File: config.mk
export PLATFORM = asap7
export DESIGN_NAME = mov_dispatch_ctrl
export DESIGN_NICKNAME = d
export VERILOG_FILES = /design/src/rtl/mov_dispatch_ctrl.sv
export SDC_FILE = /design/constraint.sdc
export NUM_CORES = 1
export LEC_CHECK = 0
export ABC_CLOCK_PERIOD_IN_PS = 360
export BUFFER_PORTS_ARGS = -buffer_cell BUFx2_ASAP7_75t_R
export CAP_MARGIN = 20
export CORE_MARGIN = 1
export CORE_UTILIZATION = 54
export CORNER = TC
export DETAILED_ROUTE_END_ITERATION = 10
export GPL_ROUTABILITY_DRIVEN = 0
export PLACE_DENSITY = 0.81
export REMOVE_ABC_BUFFERS = 1
export SLEW_MARGIN = 15
export SYNTH_ARGS = -nofsm -noshare
export SYNTH_HDL_FRONTEND = slang
export SYNTH_SLANG_ARGS = --single-unit
export TNS_END_PERCENT = 5
File: constraint.sdc
# times in ps, capacitances in fF
create_clock -name clock -period 360 [get_ports clock]
set_clock_uncertainty 5 [all_clocks]
set_input_delay 72 -clock clock [delete_from_list [all_inputs] [get_ports clock]]
set_output_delay 72 -clock clock [all_outputs]
set_load 1 [all_outputs]
File: src/rtl/mov_dispatch_ctrl.sv
// mov_dispatch_ctrl: initiator side of the MOV handshake.
// Accepts 16-bit instruction words, decodes and legality-checks them, issues
// the MOV start code plus operands to the MOV sub-FSM, waits for done and
// retires the instruction or raises a one-cycle error with a cause code.
// Optional feature macro: DISPATCH_STATS_EN enables the retired-MOV counter;
// when undefined, retired_count is tied to zero.
module mov_dispatch_ctrl #(
  parameter int unsigned TIMEOUT_CYCLES = 15,
  parameter logic [3:0]  MOV_OPCODE     = 4'b1010
) (
  input  logic        clock,
  input  logic        reset,
  input  logic        instr_valid,
  input  logic [15:0] instr,
  output logic        instr_ready,
  output logic [3:0]  FSM_start,
  output logic [5:0]  source,
  output logic [5:0]  dest,
  input  logic        done,
  output logic        busy,
  output logic        retire,
  output logic        error,
  output logic [1:0]  err_code,
  output logic [15:0] retired_count
);

  typedef enum logic [2:0] {
    S_IDLE   = 3'd0,
    S_DECODE = 3'd1,
    S_ISSUE  = 3'd2,
    S_WAIT   = 3'd3,
    S_RETIRE = 3'd4,
    S_ERR    = 3'd5
  } state_t;

  // Last WAIT count value that is still allowed to see done.
  localparam logic [7:0] TO_LAST     = 8'(TIMEOUT_CYCLES - 1);
  localparam logic [3:0] NOP_OPCODE  = 4'b0000;
  localparam logic [1:0] ERR_NONE    = 2'b00;
  localparam logic [1:0] ERR_OPCODE  = 2'b01;
  localparam logic [1:0] ERR_TIMEOUT = 2'b10;
  localparam logic [1:0] ERR_OPERAND = 2'b11;

  state_t      r_state;
  logic [15:0] r_instr;
  logic [7:0]  r_wait_cnt;
  logic        r_ready;
  logic [3:0]  r_start;
  logic [5:0]  r_source;
  logic [5:0]  r_dest;
  logic        r_busy;
  logic        r_retire;
  logic        r_error;
  logic [1:0]  r_err_code;

  // Field decode of the held instruction.
  logic [3:0] w_opcode;
  logic [5:0] w_src;
  logic [5:0] w_dst;
  logic       w_operands_ok;

  assign w_opcode      = r_instr[15:12];
  assign w_src         = r_instr[11:6];
  assign w_dst         = r_instr[5:0];
  // Source may name a register (0-4), I0 (5) or I1 (6); dest only 0-5.
  assign w_operands_ok = (w_src <= 6'd6) && (w_dst <= 6'd5);

  // Dispatch FSM; every output is registered and set on entry to its state.
  always_ff @(posedge clock) begin
    if (reset) begin
      r_state    <= S_IDLE;
      r_instr    <= 16'h0000;
      r_wait_cnt <= 8'd0;
      r_ready    <= 1'b0;
      r_start    <= 4'b0000;
      r_source   <= 6'd0;
      r_dest     <= 6'd0;
      r_busy     <= 1'b0;
      r_retire   <= 1'b0;
      r_error    <= 1'b0;
      r_err_code <= ERR_NONE;
    end else begin
      r_start  <= 4'b0000;
      r_retire <= 1'b0;
      r_error  <= 1'b0;
      case (r_state)
        S_IDLE: begin
          if (instr_valid && r_ready) begin
            r_instr    <= instr;
            r_ready    <= 1'b0;
            r_busy     <= 1'b1;
            r_err_code <= ERR_NONE;
            r_state    <= S_DECODE;
          end else begin
            r_ready <= 1'b1;
          end
        end
        S_DECODE: begin
          if (w_opcode == NOP_OPCODE) begin
            r_retire <= 1'b1;
            r_state  <= S_RETIRE;
          end else if ((w_opcode == MOV_OPCODE) && w_operands_ok) begin
            r_start  <= MOV_OPCODE;
            r_source <= w_src;
            r_dest   <= w_dst;
            r_state  <= S_ISSUE;
          end else if (w_opcode == MOV_OPCODE) begin
            r_error    <= 1'b1;
            r_err_code <= ERR_OPERAND;
            r_state    <= S_ERR;
          end else begin
            r_error    <= 1'b1;
            r_err_code <= ERR_OPCODE;
            r_state    <= S_ERR;
          end
        end
        S_ISSUE: begin
          r_wait_cnt <= 8'd0;
          r_state    <= S_WAIT;
        end
        S_WAIT: begin
          // done takes priority over an expiring timeout in the same cycle.
          if (done) begin
            r_retire <= 1'b1;
            r_state  <= S_RETIRE;
          end else if (r_wait_cnt == TO_LAST) begin
            r_error    <= 1'b1;
            r_err_code <= ERR_TIMEOUT;
            r_state    <= S_ERR;
          end else begin
            r_wait_cnt <= r_wait_cnt + 8'd1;
          end
        end
        S_RETIRE, S_ERR: begin
          r_busy  <= 1'b0;
          r_ready <= 1'b1;
          r_state <= S_IDLE;
        end
        default: begin
          r_busy  <= 1'b0;
          r_ready <= 1'b0;
          r_state <= S_IDLE;
        end
      endcase
    end
  end

  assign instr_ready = r_ready;
  assign FSM_start   = r_start;
  assign source      = r_source;
  assign dest        = r_dest;
  assign busy        = r_busy;
  assign retire      = r_retire;
  assign error       = r_error;
  assign err_code    = r_err_code;

`ifdef DISPATCH_STATS_EN
  logic [15:0] r_retired_count;
  logic        w_mov_retire;

  // Only MOVs pass through WAIT, so done seen there marks a MOV retirement.
  assign w_mov_retire = (r_state == S_WAIT) && done;

  // Retired-MOV counter, wraps naturally at 16 bits.
  always_ff @(posedge clock) begin
    if (reset) begin
      r_retired_count <= 16'h0000;
    end else if (w_mov_retire) begin
      r_retired_count <= r_retired_count + 16'h0001;
    end else begin
      r_retired_count <= r_retired_count;
    end
  end

  assign retired_count = r_retired_count;
`else
  assign retired_count = 16'h0000;
`endif

endmodule

# Yosys cells after proc, flatten, opt, wreduce, memory -nomap -nowiden
# Cells that the tools add are included.
# totals
regBits,49
elab_cells,76
# classes
n_addsub,1
n_lt_le_gt_ge,2
eq_ne,14
muxes,29
bitwise_logic,3
n_reduce_logical,16
# op_table
operator,count
$mux 8,2
$pmux 8 s2,1
$mux 3,5
$le 6x3->1 const B,2
$mux 2,6
$ne 2x2->1 const B,6
$pmux 3 s4,1
$add 8x1->8 const B,1
$eq 8x4->1 const B,1
$mux 1,8
$eq 3x2->1 const B,2
$eq 3x3->1 const B,2
$pmux 1 s2,3
$pmux 2 s3,1
$reduce_and 2->1,3
$reduce_and 3->1,2
$reduce_and 6->1,1
$reduce_or 3->1,2
$eq 4x4->1 const B,1
$logic_not 4->1,1
$mux 4,1
$eq 3x1->1 const B,1
$logic_and 1x1->1,3
$logic_not 3->1,1
6 further kinds,8

# Depth between registers and ports, before layout
# Gate-level depths: netlist of the first run.
# depth
word_depth,6
depth_mapped,6

# Worst setup path after synthesis of the first run
# Ideal clock, no wire load.
# synth_path
path_kind,register to register
from,register r_wait_cnt[2]
to,register r_wait_cnt[7]
t_arrival_ps,237.2
t_required_ps,338.2
setup_slack_ps,100.9
stages_incl_launch_ff,6
n_path_buf,0
synth_period_minus_slack_ps,259.1
path_cell_list,DFFHQNx1 > OR4x1 > OR3x1 > OR3x1 > XOR2x2 > AND2x2
# synth_between
elab_chain_len,4
# synth_lines
item,line,text
from (decl),46,logic [7:0] r_wait_cnt;
from (signal assigned),131,r_wait_cnt <= r_wait_cnt + 8'd1;
$add 8x1->8,131,
$mux 8,126,end else if (r_wait_cnt == TO_LAST) begin
$mux 8,123,if (done) begin
$pmux 8 s2,86,case (r_state)
# Parallel ways exist; a longest one is shown, timed or not. The select of a mux whose other input is x is not followed.
# A chain may end at the register's enable or synchronous reset.

# Worst setup path in the final report of the first run
# layout_path
from,register r_state[1]
to,register r_instr[7]
# layout_between
elab_chain_len,2
# layout_lines
item,line,text
from (decl),44,state_t r_state;
from (signal assigned),71,r_state <= S_IDLE;
from (signal assigned),93,r_state <= S_DECODE;
from (signal assigned),101,r_state <= S_RETIRE;
$logic_not 3->1,86,
$reduce_and 2->1 (no line),-,
to (signal assigned),89,r_instr <= instr;
to (decl),45,logic [15:0] r_instr;
# No other way between the ends.

==> results of run 1 <==
## kinds of logic (layout without fill, tap and decap cells)
| logic type | count (synthesis) | in the layout |
|---|---|---|
| compound gates | 57 | 57 |
| other cells | 1 | 18 |
| buf+inv | 61 | 82 |
| simple gates | 71 | 71 |
| flops | 46 | 46 |
| xor+xnor | 1 | 1 |
## power breakdown
group,internal [mW],switching (mW)
logic,0.0215,0.0209
clock network,0.0185,0.0521
registers,0.160,0.00651
total,0.200,0.0795
## sequential cells by signal, summed over array words and instances (netlist names)
register / count
r_state: 3
err_code: 2
dest: 6
FSM_start: 1
error: 1
instr_ready: 1
r_instr: 16
busy: 1
source: 6
retire: 1
r_wait_cnt: 8
## cell usage in the layout, fill, tap and decap left out, drive strengths merged, types with 5 or more instances in the layout
cell    count
AND4        6
OAI21       5
OR3         9
DFFHQN     46
BUF        47
OA21        5
AND3       12
AND2        7
OA211      32
INV        35
AO21        8
NAND2      25
TIELO      18
## layer usage
layer | GRT usage | wire length, microns
M6 | 0 | 0
M5 | 0.0288 | 26
M3 | 0.128 | 222
M2 | 0.141 | 187
M4 | 0.0436 | 57
M7 | 0 | 0
## cell type report
class | instances | area, sq um | share of cell area
Clock buffer | 5 | 0.365 | 0.0106
Clock inverter | 3 | 0.248 | 0.00720
Inverter | 32 | 1.41 | 0.0411
Multi-Input combinational cell | 129 | 13.5 | 0.393
Sequential cell | 46 | 13.4 | 0.389
Tap cell | 54 | 1.57 | 0.0457
Tie cell | 18 | 0.787 | 0.0229
Timing Repair Buffer | 42 | 3.11 | 0.0902
## worst max-delay path by stage
stage | from | to | cells past startpoint
after CTS | r_state[1] | r_instr[14] | 5
after global placement | r_state[1] | r_instr[4] | 5
after global routing | r_state[1] | r_instr[6] | 5
after floorplan | r_state[1] | r_instr[0] | 3
final | r_state[1] | r_instr[7] | 5
after detailed placement | r_state[1] | r_instr[2] | 5
## critical path: stages, from the launching register on
cell and delay [ps]:
DFFHQNx1 89, AND4x2 53, NAND2x1 11, BUFx3 43, NAND2x1 23, OA211x2 29
==> metrics, run 1 <==
CTS Hold Buffers Added=0; total of flip-flops plus latches after synthesis=46; VDD IR max=0.00215 V; final WL=493 microns; post-synth top area share=0.436; status=finished clean; crit path launch type=flop; DP Cell Count=321; fillers=327; xor/xnor share of the synthesized area=0.00522; Compound-Gate Fraction of Synth Area=0.209; post-synthesis simple-gate area fraction=0.226; Least-Margin Pin Slew=99.6 ps; Worst-path clk slew=43 ps; Worst Hold Class=in2reg; via count=2066; CP Capture Type=flop; CP arrival=318 ps; distinct cell type count after synthesis=31; share of layout cells above drive strength 1=0.389; Yosys top cell by area=DFFHQNx1; total track usage=0.0692; Resized cells post-CTS=0; minimum clock period=278 ps; DIE AREA=91.1 sq um; most frequent cell after synthesis=DFFHQNx1; critical path class=reg2reg; Final setup viols=0; Initial Util=0.562; later-pin clock latency in the skew report=58 ps; Setup TNS=0 ps; Seq/Total Area, Yosys=0.436; Final Util=0.629; Worst R2R Path Depth=5; CTS buffer count=5; largest family of logic cells by synthesized area=simple AND/OR/NAND/NOR gates; Syn Inst Count=237; H-tree Lvls=2; IO Port Bufs=39; RSZ-0062 raised after global routing=false; Synth top cells by count=DFFHQNx1 (46), OA211x2 (32), INVx1 (31); drt first-iter violations=72; first-pass detailed-route iteration total=3; Post-CTS Setup Bufs=0; first-pass GRT wire length=819 microns; Slew Viols, Final=0; Min-Delay Path Depth=2; post-route cell area=34.4 sq um; io pins=58; post-layout total power=280 uW; number of vias per cell=6.28; Yosys warning total=1; Hold Startpoint=reset; Final nets=294; synthesized-area fraction occupied by adder cells=0; Antenna Nets Post-Route=0; crit share post-route=0.773; Pwr Density=8120 nW/um^2; Max Buffers Root-to-Sink=2; area grow syn2layout=12.0%; ys async rst share=0; CTS tree=done; Die W=9.54 microns; grt ovf=0; Post-synth top flop=DFFHQNx1; DP HPWL=371 microns; R2R Setup Slk=82 ps; Worst slew margin=0.689; post-synthesis average cell area=0.130 sq um; Placeable Area=54.7 sq um; number of clock sinks=46; Mapped Area=30.7 sq um; Root Buffer=BUFx2; main area contributors after synthesis=DFFHQNx1 (44%), OA211x2 (12%), NAND2x1 (7.1%); Fin. Hold Viols=0; hold slack=21.1 ps; Routed WL per cell=1.50 microns; largest net degree at the start of global routing=33; max_cap viols=0; DP Area=33.8 sq um; worst hold endpoint=r_state[1]; reg-to-reg startpoint=r_state[1]; fmax=3590 MHz; Critical Path RT=400 ps; final std cells w/o fill=329; Die H=9.54 microns; setup slack at placement=90.1 ps; PnR worst setup slack=81.7 ps; CP max FO=32; vias in the first global route=1995; # diodes=0; row count=27; r2r endpoint=r_instr[7]; # DRC=0; LEAKAGE=30.6 nW
Power figures use the tool's default switching activity.
==> inputs of run 2 (changes only) <==
Settings changed: ABC_AREA set to 1, ABC_CLOCK_PERIOD_IN_PS 360 to 230, CORE_UTILIZATION 54 to 50, PLACE_DENSITY 0.81 to 0.78.
Clock period 360 ps to 230 ps, I/O delays scaled along.
==> metrics, run 2 <==
max reg flops=16; number of vias per cell=5.48; Seq/Total Area, Yosys=0.389; io pins=58; Final setup viols=14; Worst-path clk slew=44 ps; Critical Path RT=268 ps; Mapped Area=34.5 sq um; Die W=10.3 microns; largest net degree at the start of global routing=22; final std cells w/o fill=465; most frequent cell after synthesis=DFFHQNx1; Routed WL per cell=1.34 microns; violated checks=setup timing; ys async rst share=0; largest reg by FF count=r_instr; Worst Hold Class=in2reg; Slew Viols, Final=0; number of clock sinks=46; first-pass GRT wire length=1.06 mm; IO Port Bufs=39; CP max FO=4; Pwr Density=11300 nW/um^2; main area contributors after synthesis=DFFHQNx1 (39%), OA21x2 (10%), AOI21x1 (8.5%); Worst slew margin=0.707; Final nets=424; total of flip-flops plus latches after synthesis=46; RSZ-0062 raised after global routing=true; reg-to-reg startpoint=r_state[2]; row count=30; worst setup path start=r_state[2]; status=complete, but fails checks; Placeable Area=66.9 sq um; distinct cell type count after synthesis=24; critical path class=reg2reg; VDD IR max=0.00305 V; Least-Margin Pin Slew=93.6 ps; # diodes=0; LEAKAGE=48.3 nW; via count=2550; grt ovf=0; crit share post-route=1.03; later-pin clock latency in the skew report=57 ps; DP HPWL=490 microns; Initial Util=0.515; Max Buffers Root-to-Sink=2; setup slack at placement=-13.2 ps; CP arrival=274 ps; Post-synth top flop=DFFHQNx1; fmax=4230 MHz; first-pass detailed-route iteration total=3; DP Cell Count=434; area grow syn2layout=34.2%; Yosys top cell by area=DFFHQNx1; wl on M2=231 microns; final WL=624 microns; Hold Startpoint=instr[2]; CTS buffer count=5; max_cap viols=0; M4 wire length=64 microns; share of layout cells above drive strength 1=0.467; drt first-iter violations=38; Antenna Nets Post-Route=0; crit path launch type=flop; Die H=10.3 microns; # DRC=0; Synth top cells by count=DFFHQNx1 (46), INVx1 (45), OA21x2 (34); Syn Inst Count=285; Fin. Hold Viols=0; PnR worst setup slack=-6.30 ps; vias in the first global route=2469; minimum clock period=236 ps; commonest cells after routing, fill and taps aside=BUFx2 (61), BUFx3 (59), DFFHQNx1 (46); fillers=353; M3 wire len=310 microns; most common cell after layout, fill and taps aside=BUFx2; H-tree Lvls=2; Root Buffer=BUFx2; CP Capture Type=flop; post-synth top area share=0.389; Top Registers=r_instr: 16 flops, r_wait_cnt: 8 flops; DIE AREA=106 sq um; total track usage=0.0749; Yosys warning total=1; post-synthesis average cell area=0.121 sq um; CTS tree=done
==> run 2: cell count changes in the layout (fill, tap and decap cells not counted), sizes merged, moves of 5 or more <==
cell   previous run  this run
AND4              6         1
AOI21             4        25
OA211            32         0
OA21              5        34
BUF              47       131
NOR2              4        31
INV              35        48
OR3               9         1
==> run 2: cells by family after synthesis <==
logic type	Yosys count	share of synthesized area
AOI/OAI and AO/OA	79	0.249
buffers and inverters	76	0.124
other	1	0.00127
and+or+nand+nor	83	0.237
DFF	46	0.389
==> run 2: cell type report <==
type	instances	area, sq um	area share
Sequential cell	46	13.4	0.290
Tie cell	18	0.787	0.0170
Inverter	48	2.22	0.0479
Tap cell	60	1.75	0.0378
Clock buffer	8	0.758	0.0164
Timing Repair Buffer	123	10.5	0.226
Multi-Input combinational cell	162	16.9	0.365
==> run 2: what timing repair did <==
item,in CTS,in global routing
setup buffers,6,0
pin swaps,8,8
hold buffers,4,12
gates resized for setup,9,3
cloned,1,0
endpoints found under the hold margin,4,12
endpoints found under the setup margin,32,28
==> run 2: worst paths after layout <==
| check | to | slack, ps | cells past startpoint |
|---|---|---|---|
| setup reg to reg | err_code[1] | -6 | 9 |
| setup / recovery | err_code[1] | -6 | 9 |
| hold / removal | r_instr[2] | 16 | 3 |
| hold reg to reg | dest[5] | 53 | 2 |
==> run 2: per-stage QoR <==
step	total power [mW]	cell area (sq um)	setup TNS [ps]	hold slack (ps)	utilization
5_1_grt	0.539	46.3	-252	13.3	0.691
6_report	0.525	46.3	-51.8	16.2	0.691
2_1_floorplan	0.349	33.1	-1647	35.7	-
4_1_cts	0.522	45.3	-45.8	0.0409	0.677
3_5_place_dp	0.400	43.4	-116	55.3	0.648
3_3_place_gp	0.398	43.4	-60.1	55.2	0.648
==> run 2: where the power goes <==
group | internal, mW | switching, mW | total [mW]
clock | 0.0525 | 0.0748 | 0.127
combinational | 0.0692 | 0.0681 | 0.137
sequential | 0.253 | 0.00758 | 0.260
total | 0.374 | 0.151 | 0.525
==> run 2: worst max-delay path: stages, from the launching register on <==
cell and delay (ps):
DFFHQNx1 61, BUFx3 27, NAND2x2 17, NOR2x1 20, BUFx3 27, NAND2x1 13, NAND2x1 12, AOI21x1 16
NAND3x1 12, AOI21x1 12
==> run 2: metal layers <==
metal,GRT usage,part of all wire,up-vias
M6,0,0,0
M1,-,-,1100
M4,0.0352,0.10,30
M2,0.154,0.37,1316
M3,0.154,0.50,104
M7,0,0,-
M5,0.0202,0.027,0
==> inputs of run 3 (changes only) <==
Settings changed: ABC_AREA 1 to not set, CORE_UTILIZATION 50 to 49.
==> metrics, run 3 (synthesis results as in run 1) <==
number of vias per cell=5.99; LEAKAGE=39.2 nW; first-pass GRT wire length=913 microns; slowest stage cell, crit path=DFFHQNx1; H-tree Lvls=2; R2R Setup Slk=-19 ps; minimum clock period=249 ps; crit path launch type=flop; PnR worst setup slack=-19.3 ps; Worst-path clk slew=41 ps; Int Power=350 uW; most common cell after layout, fill and taps aside=DFFHQNx1; number of clock sinks=46; RSZ-0062 raised after global routing=true; max incr delay on CP=65 ps; first-pass detailed-route iteration total=3; Placeable Area=61.7 sq um; Routed WL per cell=1.42 microns; vias in the first global route=2250; total track usage=0.0693; Bufs and invs on worst path=2; Worst slew margin=0.851; Most common cell on crit path=OA211x2; Fin. Hold Viols=0; worst hold endpoint=r_instr[6]; Pwr Density=12100 nW/um^2; Slew Viols, Final=0; Least-Margin Pin Slew=47.8 ps; DP HPWL=415 microns; Initial Util=0.498; Worst path top cell family by delay=compound AO/OA/AOI/OAI gates; # diodes=0; Final nets=335; Min-Delay Path Depth=2; final WL=530 microns; grt ovf=0; largest reg by FF count=r_instr; Setup TNS=-200 ps; row count=29; post-layout total power=469 uW; critical path class=reg2reg; share of layout cells above drive strength 1=0.478; Die H=9.92 microns; worst setup path start=r_state[1]; Max Buffers Root-to-Sink=2; fmax=4010 MHz; violated checks=setup timing; Critical Path RT=279 ps; largest net degree at the start of global routing=38; CP arrival=298 ps; Top Registers=r_instr: 16 flops, r_wait_cnt: 8 flops; status=complete, but fails checks; Hold Startpoint=instr[6]; clock share of power=0.266; io pins=58; # DRC=0; combinational share of power=0.183; net switching power=119 uW; CTS tree=done; IO Port Bufs=39; Antenna Nets Post-Route=0; setup slack at placement=-23.9 ps; drt first-iter violations=31; via count=2240; later-pin clock latency in the skew report=55 ps; Root Buffer=BUFx2; crit share post-route=1.08; CTS buffer count=5; r2r endpoint=err_code[0]; hold slack=10.2 ps; CP cell instances=BUFx3 > AND5x1 > INVx1 > OA211x2 > OA21x2 > OA211x2; Final setup viols=32; Net Sw Frac=0.253; Die W=9.92 microns; Worst R2R Path Depth=6; DIE AREA=98.4 sq um; Final Util=0.626; area grow syn2layout=25.8%; VDD IR max=0.00300 V; CP max FO=5; max_cap viols=0; commonest cells after routing, fill and taps aside=DFFHQNx1 (46), BUFx2 (45), BUFx3 (39); CP Capture Type=flop; max reg flops=16; reg-to-reg startpoint=r_state[1]; Worst Hold Class=in2reg; Seq pwr share=0.551
-- run 3: cell count changes in the layout (fill, tap and decap cells not counted), sizes merged, moves of 8 or more --
cell   delta
OA211    +32
AOI21    -21
BUF      -40
OA21     -29
INV      -16
NOR2     -27
OR3       +8
-- run 3: per-stage QoR --
stage	instance area, sq um	std cells
finish	38.7	374
global route	38.7	374
CTS	38.6	374
detailed placement	37.7	365
global placement	37.7	365
floorplan	29.1	225
-- run 3: repair_timing --
item / 4_1_cts / 5_1_grt
hold endpoints to repair: 0 / 0
pin swaps: 13 / 6
gates cloned: 0 / 0
setup endpoints to repair: 39 / 39
hold buffers: 0 / 0
resized for setup: 3 / 3
setup buffers: 1 / 0
-- run 3: worst max path at each step --
stage	to	slack (ps)	cells past startpoint
4_1_cts	err_code[0]	-18	5
3_3_place_gp	r_wait_cnt[2]	-19	5
6_report	err_code[0]	-19	6
2_1_floorplan	r_instr[0]	-63	3
3_5_place_dp	r_wait_cnt[2]	-24	5
5_1_grt	err_code[0]	-25	5
-- run 3: metal layers --
| metal | vias to the layer above | wire [microns] | GRT usage | share of wire |
|---|---|---|---|---|
| M6 | 0 | 0 | 0 | 0 |
| M5 | 0 | 30 | 0.0306 | 0.057 |
| M3 | 113 | 256 | 0.140 | 0.48 |
| M4 | 39 | 45 | 0.0302 | 0.085 |
| M7 | - | 0 | 0 | 0 |
| M1 | 922 | - | - | - |
| M2 | 1166 | 198 | 0.138 | 0.37 |
-- run 3: worst register-to-register path, delay by kind of cell (launching register included) --
| family | cells | stage delay [ps] |
|---|---|---|
| AOI/OAI and AO/OA | 3 | 99 |
| DFF | 1 | 65 |
| and+or+nand+nor | 1 | 45 |
| buffers and inverters | 2 | 36 |
-- run 3: layout make-up --
class | instances | area [sq um]
Fill cell | 345 | 23.1
Multi-Input combinational cell | 129 | 13.5
Sequential cell | 46 | 13.4
Timing Repair Buffer | 83 | 6.98
Tap cell | 58 | 1.69
Inverter | 32 | 1.49
Tie cell | 18 | 0.787
Clock buffer | 8 | 0.758
-- run 3: power groups by stage --
stage / logic, mW / clock network, mW / registers, mW
floorplan: 0.0519 / 0 / 0.271
global placement: 0.0844 / 0 / 0.269
detailed placement: 0.0851 / 0 / 0.269
CTS: 0.0858 / 0.127 / 0.258
global route: 0.0904 / 0.133 / 0.259
finish: 0.0857 / 0.125 / 0.259
